--- src/rtl/teng_block_sync.sv ---
// 10GBASE-R receive block sync: block-lock FSM, gearbox slip control and x^58+x^39+1 descrambler.
// Optional hi-BER monitor is built only when TENG_BLOCK_SYNC_HI_BER_EN is defined.

module teng_block_sync #(
  parameter int unsigned SH_CNT_MAX   = 64,
  parameter int unsigned SH_INVLD_MAX = 16,
  parameter int unsigned SLIP_WAIT    = 32
`ifdef TENG_BLOCK_SYNC_HI_BER_EN
  ,
  parameter int unsigned BER_WINDOW   = 19531
`endif
) (
  input  logic        clk_i,
  input  logic        rst_n_i,
  input  logic [63:0] gt_data_i,
  input  logic [1:0]  gt_head_i,
  input  logic        gt_data_vld_i,
  output logic        gearbox_slip_o,
  output logic [63:0] decode_data_o,
  output logic [1:0]  decode_head_o,
  output logic        decode_data_vld_o,
  output logic        block_lock_o,
  output logic        hi_ber_o
);

  localparam int unsigned DATA_W     = 64;
  localparam int unsigned HEAD_W     = 2;
  localparam int unsigned HIST_W     = 58;
  localparam int unsigned TAP_DLY    = 39;
  localparam int unsigned SH_CNT_W   = 7;
  localparam int unsigned SH_INVLD_W = 5;
  localparam int unsigned WAIT_W     = $clog2(SLIP_WAIT + 1);

  typedef enum logic [1:0] {
    S_RESET_CNT = 2'd0,
    S_TEST_SH   = 2'd1,
    S_SLIP      = 2'd2,
    S_SLIP_WAIT = 2'd3
  } state_e;

  state_e                  state_q, state_d;
  logic [SH_CNT_W-1:0]     sh_cnt_q, sh_cnt_d, sh_cnt_inc;
  logic [SH_INVLD_W-1:0]   sh_invld_cnt_q, sh_invld_cnt_d, sh_invld_inc;
  logic [WAIT_W-1:0]       wait_cnt_q, wait_cnt_d;
  logic                    block_lock_q, block_lock_d;
  logic                    slip_q, slip_d;
  logic                    out_vld_q, out_vld_d;
  logic [HIST_W-1:0]       hist_q, hist_d;
  logic [DATA_W-1:0]       out_data_q, out_data_d;
  logic [HEAD_W-1:0]       out_head_q, out_head_d;
  logic [DATA_W-1:0]       descr;
  logic [DATA_W+HIST_W-1:0] scr_ext;
  logic                    sh_valid;
  logic                    scr_upd;

  assign sh_valid     = (gt_head_i == 2'b01) || (gt_head_i == 2'b10);
  assign sh_cnt_inc   = sh_cnt_q + SH_CNT_W'(1);
  assign sh_invld_inc = sh_invld_cnt_q + SH_INVLD_W'(!sh_valid);

  // Block-lock FSM; slip rules win over the window-end rule on the same word
  always_comb begin
    state_d        = state_q;
    sh_cnt_d       = sh_cnt_q;
    sh_invld_cnt_d = sh_invld_cnt_q;
    wait_cnt_d     = wait_cnt_q;
    block_lock_d   = block_lock_q;
    case (state_q)
      S_RESET_CNT: begin
        sh_cnt_d       = '0;
        sh_invld_cnt_d = '0;
        state_d        = S_TEST_SH;
      end
      S_TEST_SH: begin
        if (gt_data_vld_i) begin
          sh_cnt_d       = sh_cnt_inc;
          sh_invld_cnt_d = sh_invld_inc;
          if (!sh_valid &&
              (!block_lock_q || (sh_invld_inc == SH_INVLD_W'(SH_INVLD_MAX)))) begin
            block_lock_d = 1'b0;
            state_d      = S_SLIP;
          end else if (sh_cnt_inc == SH_CNT_W'(SH_CNT_MAX)) begin
            if (sh_invld_inc == '0) begin
              block_lock_d = 1'b1;
            end
            state_d = S_RESET_CNT;
          end
        end
      end
      S_SLIP: begin
        block_lock_d = 1'b0;
        wait_cnt_d   = WAIT_W'(SLIP_WAIT);
        state_d      = S_SLIP_WAIT;
      end
      S_SLIP_WAIT: begin
        if (gt_data_vld_i) begin
          wait_cnt_d = wait_cnt_q - WAIT_W'(1);
          if (wait_cnt_q <= WAIT_W'(1)) begin
            state_d = S_RESET_CNT;
          end
        end
      end
      default: state_d = S_RESET_CNT;
    endcase
  end

  // Self-synchronous descrambler over {current word, 58-bit scrambled history}
  assign scr_ext = {gt_data_i, hist_q};

  always_comb begin
    descr = '0;
    for (int i = 0; i < int'(DATA_W); i++) begin
      descr[i] = scr_ext[i + HIST_W] ^ scr_ext[i + HIST_W - TAP_DLY] ^ scr_ext[i];
    end
  end

  // History and output stage; the slip-triggering word is never presented
  always_comb begin
    slip_d     = (state_d == S_SLIP);
    scr_upd    = gt_data_vld_i && ((state_q == S_RESET_CNT) || (state_q == S_TEST_SH));
    hist_d     = scr_upd ? gt_data_i[DATA_W-1:DATA_W-HIST_W] : hist_q;
    out_vld_d  = scr_upd && block_lock_q && (state_d != S_SLIP);
    out_data_d = out_vld_d ? descr : out_data_q;
    out_head_d = out_vld_d ? gt_head_i : out_head_q;
  end

  always_ff @(posedge clk_i or negedge rst_n_i) begin
    if (!rst_n_i) begin
      state_q        <= S_RESET_CNT;
      sh_cnt_q       <= '0;
      sh_invld_cnt_q <= '0;
      wait_cnt_q     <= '0;
      block_lock_q   <= 1'b0;
      slip_q         <= 1'b0;
      out_vld_q      <= 1'b0;
      hist_q         <= '0;
      out_data_q     <= '0;
      out_head_q     <= '0;
    end else begin
      state_q        <= state_d;
      sh_cnt_q       <= sh_cnt_d;
      sh_invld_cnt_q <= sh_invld_cnt_d;
      wait_cnt_q     <= wait_cnt_d;
      block_lock_q   <= block_lock_d;
      slip_q         <= slip_d;
      out_vld_q      <= out_vld_d;
      hist_q         <= hist_d;
      out_data_q     <= out_data_d;
      out_head_q     <= out_head_d;
    end
  end

  assign gearbox_slip_o    = slip_q;
  assign block_lock_o      = block_lock_q;
  assign decode_data_vld_o = out_vld_q;
  assign decode_data_o     = out_data_q;
  assign decode_head_o     = out_head_q;

`ifdef TENG_BLOCK_SYNC_HI_BER_EN
  localparam int unsigned BER_WIN_W = $clog2(BER_WINDOW + 1);
  localparam int unsigned BER_CNT_W = 5;
  localparam int unsigned BER_TRIP  = 16;

  logic [BER_WIN_W-1:0] ber_win_q, ber_win_d;
  logic [BER_CNT_W-1:0] ber_cnt_q, ber_cnt_d, ber_cnt_inc;
  logic                 hi_ber_q, hi_ber_d;

  // Windowed saturating count of bad headers, paused while the gearbox realigns
  always_comb begin
    ber_win_d   = ber_win_q;
    ber_cnt_d   = ber_cnt_q;
    hi_ber_d    = hi_ber_q;
    ber_cnt_inc = (sh_valid || (ber_cnt_q == '1)) ? ber_cnt_q : ber_cnt_q + BER_CNT_W'(1);
    if (gt_data_vld_i && (state_q != S_SLIP_WAIT)) begin
      if (ber_win_q == BER_WIN_W'(BER_WINDOW - 1)) begin
        hi_ber_d  = (ber_cnt_inc >= BER_CNT_W'(BER_TRIP));
        ber_cnt_d = '0;
        ber_win_d = '0;
      end else begin
        ber_win_d = ber_win_q + BER_WIN_W'(1);
        ber_cnt_d = ber_cnt_inc;
        if (ber_cnt_inc >= BER_CNT_W'(BER_TRIP)) begin
          hi_ber_d = 1'b1;
        end
      end
    end
  end

  always_ff @(posedge clk_i or negedge rst_n_i) begin
    if (!rst_n_i) begin
      ber_win_q <= '0;
      ber_cnt_q <= '0;
      hi_ber_q  <= 1'b0;
    end else begin
      ber_win_q <= ber_win_d;
      ber_cnt_q <= ber_cnt_d;
      hi_ber_q  <= hi_ber_d;
    end
  end

  assign hi_ber_o = hi_ber_q;
`else
  assign hi_ber_o = 1'b0;
`endif

endmodule

--- config.mk ---
export PLATFORM = ihp-sg13g2
export DESIGN_NAME = teng_block_sync
export DESIGN_NICKNAME = d
export VERILOG_FILES = /design/src/rtl/teng_block_sync.sv
export SDC_FILE = /design/constraint.sdc
export NUM_CORES = 1
export LEC_CHECK = 0
export BUFFER_PORTS_ARGS = -buffer_cell sg13g2_buf_2
export CAP_MARGIN = 20
export CORE_MARGIN = 20
export CORE_UTILIZATION = 51
export DETAILED_ROUTE_END_ITERATION = 8
export PLACE_DENSITY = 0.88
export SLEW_MARGIN = 20
export SYNTH_ARGS = -nofsm -noshare
export SYNTH_HDL_FRONTEND = slang
export SYNTH_SLANG_ARGS = --single-unit
--- constraint.sdc ---
create_clock -name clk_i -period 1.1 [get_ports clk_i]
set_input_delay 0 -clock clk_i [delete_from_list [all_inputs] [get_ports clk_i]]
set_output_delay 0 -clock clk_i [all_outputs]
set_load 0.02 [all_outputs]
Yosys cells after proc, flatten, opt, wreduce, memory -nomap -nowiden
Index checks and enable logic that the tools add are counted.
{"block": "word_totals", "register_bits": 147}
{"block": "op_classes", "bitwise": 128, "eq_ne": 13, "order_cmp": 1, "addsub": 3, "n_reduce_logical": 17, "mux": 17}
{"op": "$xor 1x1->1", "count": 128}
{"op": "$pmux 7 s2", "count": 1}
{"op": "$pmux 6 s2", "count": 1}
{"op": "$mux 2", "count": 5}
{"op": "$pmux 5 s2", "count": 1}
{"op": "$eq 2x2->1 const B", "count": 4}
{"op": "$pmux 2 s4", "count": 1}
{"op": "$add 7x1->7 const B", "count": 1}
{"op": "$eq 7x7->1 const B", "count": 1}
{"op": "$mux 7", "count": 1}
{"op": "$le 6x1->1 const B", "count": 1}
{"op": "$mux 6", "count": 1}
{"op": "$ne 2x2->1 const B", "count": 3}
{"op": "$ne 3x3->1 const B", "count": 2}
{"op": "$reduce_bool 2->1", "count": 3}
{"op": "$sub 6x1->6 const B", "count": 1}
{"op": "$add 5x1->5", "count": 1}
{"op": "$eq 5x5->1 const B", "count": 1}
{"op": "$logic_not 5->1", "count": 1}
{"op": "$mux 5", "count": 1}
{"op": "$eq 2x1->1 const B", "count": 2}
{"op": "$logic_and 1x1->1", "count": 4}
{"op": "$mux 1", "count": 4}
{"op": "$reduce_and 2->1", "count": 2}
{"op": "other kinds (5)", "count": 8}

Depth between registers and ports, before layout
Gate-level depths: netlist of the first run.
{"block": "depth", "ltp_word": 12, "depth_mapped": 8}

Worst setup path before layout of the first run
No wires, ideal clock.
{"block": "synth_timing", "path_kind": "reg-to-reg", "from": "register state_q[0]", "to": "register out_data_q[24] (netlist: decode_data_o[24])", "setup_time_ns": 0.118, "period_less_slack_ns": 1.069, "path_stages_with_launch": 8, "required_time_ns": 0.982, "slack_ns": 0.031, "arrival_time_ns": 0.950, "path_cell_list": "dfrbpq_1 > nor2b_2 > buf_4 > and3_2 > a21oi_2 > buf_8 > buf_8 > mux2_1"}
{"block": "synth_between", "elab_chain_cells": 6}
{"element": "start, declared", "line": "41", "rtl": "state_e state_q, state_d;"}
{"element": "start signal, assigned", "line": "139", "rtl": "state_q <= state_d;"}
{"element": "$mux 2", "line": "81", "rtl": "end else if (sh_cnt_inc == SH_CNT_W'(SH_CNT_MAX)) begin"}
{"element": "$mux 2", "line": "77", "rtl": "if (!sh_valid &&"}
{"element": "$mux 2", "line": "74", "rtl": "if (gt_data_vld_i) begin"}
{"element": "$pmux 2 s4", "line": "67", "rtl": "case (state_q)"}
{"element": "$ne 2x2->1", "line": "121", "rtl": "out_vld_d = scr_upd && block_lock_q && (state_d != S_SLIP);"}
{"element": "$logic_and 1x1->1 *", "line": "121"}
{"element": "end signal, assigned", "line": "147", "rtl": "out_data_q <= out_data_d;"}
{"element": "end, declared", "line": "49", "rtl": "logic [DATA_W-1:0] out_data_q, out_data_d;"}
Every way passes the cells marked *; elsewhere a longest branch is shown, timed or not.
A chain may end at the register's enable or synchronous reset.

Worst setup path after layout of the first run
{"block": "layout_timing", "from": "register sh_invld_cnt_q[1]", "to": "register out_data_q[17] (netlist: decode_data_o[17])"}
{"block": "layout_between", "elab_chain_cells": 9}
{"element": "start, declared", "line": "43", "rtl": "logic [SH_INVLD_W-1:0] sh_invld_cnt_q, sh_invld_cnt_d, sh_invld_inc;"}
{"element": "start signal, assigned", "line": "141", "rtl": "sh_invld_cnt_q <= sh_invld_cnt_d;"}
{"element": "$add 5x1->5", "line": "58", "rtl": "assign sh_invld_inc = sh_invld_cnt_q + SH_INVLD_W'(!sh_valid);"}
{"element": "$eq 5x5->1", "line": "78", "rtl": "(!block_lock_q || (sh_invld_inc == SH_INVLD_W'(SH_INVLD_MAX)))) begin"}
{"element": "$logic_or 1x1->1", "line": "78"}
{"element": "$logic_and 1x1->1", "line": "77"}
{"element": "$mux 2", "line": "77"}
{"element": "$mux 2", "line": "74"}
{"element": "$pmux 2 s4", "line": "67"}
{"element": "$ne 2x2->1", "line": "121"}
{"element": "$logic_and 1x1->1", "line": "121"}
Every way passes these cells.

==> results of run 1 <==
-- cells in the mapped netlist (all sizes together) (5+ instances only) --
cell type,count
nand4,7
nor3,5
a21o,9
nor2b,8
buf,26
o21ai,19
nand2,6
mux2,127
xnor2,129
dfrbpq,147
inv,9
nand3,12
a21oi,15
-- worst paths after layout --
kind / cells past startpoint / to / startpoint
worst max-delay path: 6 / decode_data_o[17] / sh_invld_cnt_q[1]
worst min-delay path: 2 / block_lock_o / rst_n_i
worst max register to register: 6 / decode_data_o[17] / sh_invld_cnt_q[1]
worst min register to register: 1 / decode_data_o[15] / decode_data_o[15]
max in group asynchronous: 3 / decode_data_o[42] / rst_n_i
min in group clk_i: 3 / hist_q[53] / gt_data_i[59]
-- worst reg2reg max path, stage by stage, from the launching register on --
cell,delay (ps)
dfrbpq_1,180
nand4_1,180
nor3_2,110
a21oi_2,110
buf_8,120
buf_2,110
mux2_1,140
-- final cells by class --
class                      instances  area [um2]
clock buffer                      49        1500
clock inverter                    13        70.8
fill                             922        7130
inverter                           9        49.0
multi-input combinational        363        5260
sequential                       147        7200
tie                                1        7.26
timing repair buffer             286        3250
-- sequential cells by signal, indices dropped and copies added, names as in the netlist --
signal	count
block_lock_o	1
decode_head_o	2
state_q	2
wait_cnt_q	6
gearbox_slip_o	1
decode_data_o	64
sh_cnt_q	7
hist_q	58
sh_invld_cnt_q	5
decode_data_vld_o	1
-- through the flow --
step	setup WS (ps)	util (%)
2_1_floorplan	31.3	-
3_3_place_gp	22.1	58.7
3_5_place_dp	-39.1	58.7
4_1_cts	2.92	69.9
5_1_grt	-14.9	70.9
6_report	38.4	70.9
-- routing by layer --
metal   GRT usage, %  vias up  share of wire, %
Metal5             0        -                 0
Metal4         0.455        0               3.4
Metal3          14.3      142                41
Metal2          25.7     2617                55
Metal1             -     2632                 -
-- what timing repair did --
action / CTS / global route
endpoints found under the hold margin: 112 / 0
hold buffers: 67 / 0
gates resized for setup: 6 / 31
setup endpoints to repair: 39 / 67
setup buffers: 5 / 4
pin swaps: 1 / 4
-- cell families (layout without fill, tap and decap cells) --
logic type,count (synthesis),after routing,synth area share [%]
multiplexers,127,127,18.0
buffers and inverters,35,357,2.85
XOR/XNOR,130,130,14.7
AND/OR/NAND/NOR,59,59,4.50
other,1,1,0.0566
flip-flops,147,147,56.2
AO/OA/AOI/OAI,47,47,3.71
-- power by group --
part           switching [mW]  internal, mW
combinational            3.38          4.13
sequential               1.39          10.8
clock                    1.97          4.34
total                    6.74          19.3
==> results_dict.tcl, run 1 <==
set metrics [dict create \
    synth_warnings 1 \
    period_share_pct 96.5 \
    final_cell_mix "buf_2, dfrbpq_1, xnor2_1" \
    core_um2 24500 \
    final_cells 868 \
    wl_metal3_mm 12.1 \
    gp_congestion 0.549 \
    hold_violations 0 \
    grt_max_degree 17 \
    tightest_slew_ps 234 \
    hold_path_class "primary input to async pin" \
    relSlewSlack_pct 90.7 \
    maxCapViolCount 0 \
    stdcell_area_um2 17300 \
    rsz0062_at_grt "true" \
    critPathMaxStageDelay_ps 180 \
    wl_per_cell_um 33.9 \
    drv_fanout 1 \
    die_area_um2 39400 \
    portBuffers 137 \
    status "finished, violations left" \
    crit_required_ps 1350 \
    cts_tree "done" \
    avgViaCountPerCell 6.21 \
    cpMaxStageDelayCell "dfrbpq_1" \
    leakage_nw 635 \
    crit_fanout 7 \
    first_global_vias 5725 \
    wirelength_mm 29.4 \
    path_buf_inv 2 \
    max_freq_mhz 942 \
    overflow 0 \
    maxSlewViolCount 0 \
    ys_seq_elements 147 \
    drive_above_1_share_pct 25.8 \
    wl_metal4_mm 1.02 \
    r2r_slack_ps 40 \
    cp-start-kind "flop" \
    postRouteAntennaNets 0 \
    first_pass_iters 4 \
    clk_pin_slew_ps 30 \
    fin_crit_ps 1060 \
    cpLargestDelayFamily "simple AND/OR/NAND/NOR gates" \
    rows 41 \
    crit_chain "nand4_1 -> nor3_2 -> a21oi_2 -> buf_8 -> buf_2 -> mux2_1" \
    first_iter_violations 326 \
    total_power_mw 26.0 \
    grt_pass1_wl_mm 43.6 \
    io_pins 139 \
    start_util_pct 52.4 \
    die_h_um 199 \
    synth_area_leaders "dfrbpq_1, mux2_1, xnor2_1" \
    final-setup-viol-count 0 \
    syn_avg_cell_area_um2 23.5 \
    die_x_um 199 \
    violations "max-fanout violations" \
    setup_tns_ps 0 \
    fin_skew_ps 7.84 \
    ys_seq_area_share_pct 56.2 \
    h-tree-depth 5 \
    syn_to_final_growth_pct 35.3 \
    clk_latency_ps 370 \
    antenna_cells 0 \
    irDropWorstVdd_v 0.0104 \
    numClockSinks 147 \
    clk_path_buf_depth 3 \
    vias 5391 \
    synth_fp_nets 615 \
    yosys.area.top_type "dfrbpq_1" \
    final_nets 926 \
    power_density_nw_per_um2 1500 \
    cts_root_buffer "buf_8" \
    tap_cells 0 \
    hpwl_mm 19.9 \
    syn_area_um2 12800 \
    track_usage_pct 9.77 \
    metal2_length_mm 16.3 \
    synthCells 546 \
    crit_arrival_ps 1310 \
    drc 0 \
    cts_buffers 49 \
    synth_top_area_share_pct 56.2 \
    synth_flop_cell "dfrbpq_1" \
    dp_cells 731 \
    critPathKind "flop to flop" \
    crit_path_end_kind "flop" \
    final_common_cell "buf_2" \
    grt_antenna_before_repair 0 \
    place_area_um2 14400 \
    ys_types 33 \
    hold_ws_ps 26.8 \
]
Power figures use the tool's default switching activity.
==> run 2: changes to the inputs <==
- HOLD_SLACK_MARGIN: default -> 0.1
==> run 2 against run 1 <==
The flow still finishes with violations (max-fanout violations). Via count rose by 0.32%. Worst hold slack improved by 180 ps. Clock skew hardly changed. Cell count up 0.12%. Critical path type unchanged. Largest cell class unchanged.
==> results_dict.tcl, run 2 (synthesized netlist as in run 1, its figures left out) <==
set metrics [dict create \
    hpwl_mm 19.9 \
    drive_above_1_share_pct 25.8 \
    postRouteAntennaNets 0 \
    clk_path_buf_depth 3 \
    max_freq_mhz 938 \
    fin_crit_ps 1070 \
    portBuffers 137 \
    cp-startpoint "sh_invld_cnt_q[1]" \
    final_nets 927 \
    die_x_um 199 \
    antenna_cells 0 \
    core_um2 24500 \
    cp-start-kind "flop" \
    numClockSinks 147 \
    cts_root_buffer "buf_8" \
    power_density_nw_per_um2 1500 \
    hold_violations 0 \
    avgViaCountPerCell 6.22 \
    track_usage_pct 9.76 \
    hold_path_class "primary input to flop" \
    wl_per_cell_um 33.9 \
    first_pass_iters 4 \
    final_common_cell "buf_2" \
    rows 41 \
    h-tree-depth 5 \
    tap_cells 0 \
    start_util_pct 52.4 \
    clk_latency_ps 370 \
    critPathKind "flop to flop" \
    min-delay-start "gt_data_i[59]" \
    vias 5408 \
    final-setup-viol-count 0 \
    timing.rr.start "sh_invld_cnt_q[1]" \
    crit_required_ps 1340 \
    syn_to_final_growth_pct 35.5 \
    irDropWorstVdd_v 0.0104 \
    final_cell_mix "buf_2, dfrbpq_1, xnor2_1" \
    stdcell_area_um2 17400 \
    crit_fanout 7 \
    status "finished, violations left" \
    grt_pass1_wl_mm 43.6 \
    clk_pin_slew_ps 30 \
    largest_register_ffs 64 \
    drc 0 \
    fin_skew_ps 7.76 \
    grt_max_degree 17 \
    cts_buffers 49 \
    first_global_vias 5730 \
    maxCapViolCount 0 \
    drv_fanout 1 \
    die_area_um2 39400 \
    fillers 922 \
    tightest_slew_ps 236 \
    post-route-util_pct 70.9 \
    leakage_nw 634 \
    grt_antenna_before_repair 0 \
    maxSlewViolCount 0 \
    setup_tns_ps 0 \
    relSlewSlack_pct 90.6 \
    rsz0062_at_grt "true" \
    cts_tree "done" \
    crit_path_end_kind "flop" \
    wirelength_mm 29.4 \
    overflow 0 \
    die_h_um 199 \
    violations "max-fanout violations" \
    first_iter_violations 283 \
    hold_ws_ps 206 \
    gp_congestion 0.549 \
    period_share_pct 96.9 \
    io_pins 139 \
    crit_arrival_ps 1310 \
    place_area_um2 14400 \
]
## run 2: cell types whose count changed in the layout (fill, tap and decap cells not counted), sizes merged
cell / previous run / this run
dlygate4sd3: 67 / 68
## run 2: per-layer routing
| layer | up-vias | track usage, % | wire length, um |
|---|---|---|---|
| Metal1 | 2634 | - | - |
| Metal2 | 2627 | 25.7 | 16400 |
| Metal3 | 143 | 14.3 | 12100 |
| Metal4 | 4 | 0.455 | 977 |
| Metal5 | - | 0 | 19 |
## run 2: worst max-delay path, stage by stage, from the launching register on
cell and delay, ps:
dfrbpq_1 180, nand4_1 180, nor3_2 110, a21oi_2 110, buf_8 130, buf_16 90, mux2_1 140
## run 2: area by class of cell
cell class	count	area [um2]	area share [%]
clock inverter	13	70.8	0.408
clock buffer	49	1500	8.66
sequential	147	7200	41.5
multi-input combinational	363	5260	30.3
timing repair buffer	287	3270	18.8
tie	1	7.26	0.0418
inverter	9	49.0	0.282
## run 2: path summary, 6_finish.rpt
check                      cells past startpoint  slack, ps                 to
max reg2reg                                    6         30  decode_data_o[50]
min in group asynchronous                      3        400       block_lock_o
min                                            3        210         hist_q[53]
max in group asynchronous                      4        350  decode_data_o[42]
max                                            6         30  decode_data_o[50]
min reg2reg                                    1        320  decode_data_o[15]
## run 2: power by group
part	switching (mW)	internal, mW
Clock	1.97	4.34
Combinational	3.38	4.14
Sequential	1.39	10.8
## run 2: stage by stage
| step | std cells | total power, mW | setup WS (ps) |
|---|---|---|---|
| after floorplan | 546 | 16.7 | 31.3 |
| after global placement | 731 | 18.7 | 22.1 |
| after detailed placement | 731 | 19.0 | -39.1 |
| after CTS | 866 | 25.6 | 2.92 |
| after global routing | 869 | 27.0 | -14.9 |
| final | 869 | 26.0 | 34.1 |
## run 2: repair_timing
| action | 4_1_cts | 5_1_grt |
|---|---|---|
| setup buffers | 5 | 4 |
| pin swaps | 1 | 4 |
| hold buffers | 68 | 0 |
| setup endpoints to repair | 39 | 67 |
| endpoints found under the hold margin | 156 | 0 |
| resized for setup | 6 | 31 |
==> run 3: changes to the inputs <==
- CELL_PAD_IN_SITES_DETAIL_PLACEMENT: default -> 1
- CELL_PAD_IN_SITES_GLOBAL_PLACEMENT: default -> 2
- CORE_UTILIZATION: 51 -> 36
- PLACE_DENSITY: 0.88 -> 0.86
==> run 3 against run 2 <==
The flow still finishes with violations (max-fanout violations). First-iteration DRC count is 32% lower. Wire length increased by 0.63%. Register-to-register slack about the same. Design area is essentially flat. Clock-buffer cell count did not move. Combinational power about the same. Clock power down 1%. Largest power group unchanged.
==> results_dict.tcl, run 3 (synthesized netlist as in run 1, its figures left out) <==
set metrics [dict create \
    status "finished, violations left" \
    violations "max-fanout violations" \
    power_density_nw_per_um2 1490 \
    maxSlewViolCount 0 \
    cpMaxStageDelayCell "dfrbpq_1" \
    wirelength_mm 29.6 \
    reg2reg_to "decode_data_o[39]" \
    avgViaCountPerCell 5.88 \
    cp-start-kind "flop" \
    max_freq_mhz 926 \
    first_iter_violations 193 \
    timing.rr.start "sh_invld_cnt_q[1]" \
    leakage_nw 1170 \
    antenna_cells 0 \
    die_x_um 229 \
    hold_violations 0 \
    regArea_um2 7200 \
    drv_fanout 1 \
    hold_end "hist_q[51]" \
    crit_chain "nand4_1 -> nor3_2 -> a21oi_2 -> buf_8 -> buf_1 -> mux2_1" \
    critPathKind "flop to flop" \
    drive_above_1_share_pct 26.7 \
    first_global_vias 5793 \
    maxCapViolCount 0 \
    track_usage_pct 7.51 \
    gp_congestion 0.498 \
    final_cell_mix "buf_2, dfrbpq_1, xnor2_1" \
    grt_max_degree 17 \
    die_h_um 229 \
    numClockSinks 147 \
    drc 0 \
    r2r_slack_ps 20 \
    total_power_mw 25.9 \
    clk_path_buf_depth 3 \
    worstRegToRegCells 6 \
    tightest_slew_ps 232 \
    path_buf_inv 2 \
    hold_depth 3 \
    largest_register_ffs 64 \
    overflow 0 \
    rows 49 \
    portBuffers 137 \
    critPathMaxStageDelay_ps 180 \
    irDropWorstVdd_v 0.0249 \
    fin_crit_ps 1080 \
    clk_latency_ps 370 \
    vias 5082 \
    period_share_pct 98.2 \
    relSlewSlack_pct 90.7 \
    postRouteAntennaNets 0 \
    crit_path_end_kind "flop" \
    path_depth 6 \
    hpwl_mm 21.7 \
    post-route-util_pct 49.8 \
    dp_cells 732 \
    fin_skew_ps 6.62 \
    multi_input_area_um2 5250 \
    wl_per_cell_um 34.2 \
    crit_required_ps 1340 \
    final-setup-viol-count 0 \
    crit_fanout 7 \
    core_um2 34900 \
    grt_antenna_before_repair 0 \
    grt_pass1_wl_mm 44.1 \
    io_pins 139 \
    die_area_um2 52300 \
    first_pass_iters 4 \
    min-delay-start "gt_data_i[57]" \
    h-tree-depth 5 \
    syn_to_final_growth_pct 35.4 \
    cts_tree "done" \
    final_common_cell "buf_2" \
    cts_buffers 49 \
    cts_root_buffer "buf_8" \
    final_nets 923 \
    hold_path_class "primary input to flop" \
    clk_pin_slew_ps 30 \
    rsz0062_at_grt "true" \
    cpLargestDelayFamily "simple AND/OR/NAND/NOR gates" \
    start_util_pct 36.8 \
    fillers 2141 \
    hold_ws_ps 205 \
    crit_arrival_ps 1320 \
    final_cells 865 \
    tap_cells 0 \
]
-- run 3: changes by cell type in the layout (fill, tap and decap cells not counted) --
| cell | before | now |
|---|---|---|
| nor4_2 | 1 | 0 |
| buf_2 | 151 | 155 |
| buf_4 | 2 | 9 |
| buf_16 | 19 | 18 |
| buf_8 | 43 | 44 |
| buf_1 | 53 | 38 |
| nor2_2 | 1 | 0 |
| dfrbpq_2 | 2 | 0 |
| dfrbpq_1 | 145 | 147 |
| nor2_1 | 3 | 4 |
| nor4_1 | 1 | 2 |
-- run 3: timing repair --
item | 4_1_cts | 5_1_grt
gates resized for setup | 8 | 27
hold buffers | 68 | 0
hold endpoints to repair | 149 | 0
setup buffers | 1 | 2
endpoints found under the setup margin | 61 | 100
pin swaps | 1 | 1
gates cloned | 0 | 0
-- run 3: area by class of cell --
class                      count  share of cell area (%)
clock buffer                  49                    8.67
tie                            1                  0.0418
multi-input combinational    363                    30.2
sequential                   147                    41.5
clock inverter                13                   0.408
timing repair buffer         283                    18.9
inverter                       9                   0.282
-- run 3: report_power, final --
part	switching (mW)	internal (mW)
registers	1.30	10.8
clock network	1.91	4.34
logic	3.34	4.17
-- run 3: worst register-to-register path, delay by kind of cell, from the launching register on --
family / cells / stage delay [ps]
AO/OA/AOI/OAI: 1 / 110
buffers and inverters: 2 / 210
flip-flops: 1 / 180
multiplexers: 1 / 160
AND/OR/NAND/NOR: 2 / 290
-- run 3: worst max path at each step --
stage,from,slack (ps),end
2_1_floorplan,state_q[0],30,decode_data_o[24]
3_3_place_gp,sh_invld_cnt_q[0],20,decode_data_o[31]
3_5_place_dp,sh_invld_cnt_q[0],-50,decode_data_o[15]
4_1_cts,sh_invld_cnt_q[2],2,decode_data_o[42]
5_1_grt,sh_invld_cnt_q[2],-50,decode_data_o[39]
6_report,sh_invld_cnt_q[1],20,decode_data_o[39]
-- run 3: metal layers --
layer   wire, um  global-route usage (%)  vias up
Metal3     12400                    11.4       41
Metal4       368                       0        0
Metal1         -                       -     2632
Metal2     16800                    19.5     2409
Metal5         0                       0        -
-- run 3: metrics by stage --
stage,area (um2),setup TNS [ps],setup slack [ps]
finish,17400,0,19.8
global route,17400,-1180,-52.3
CTS,17100,0,1.87
detailed placement,14400,-1310,-46.4
global placement,14400,0,23.0
floorplan,12800,0,31.3
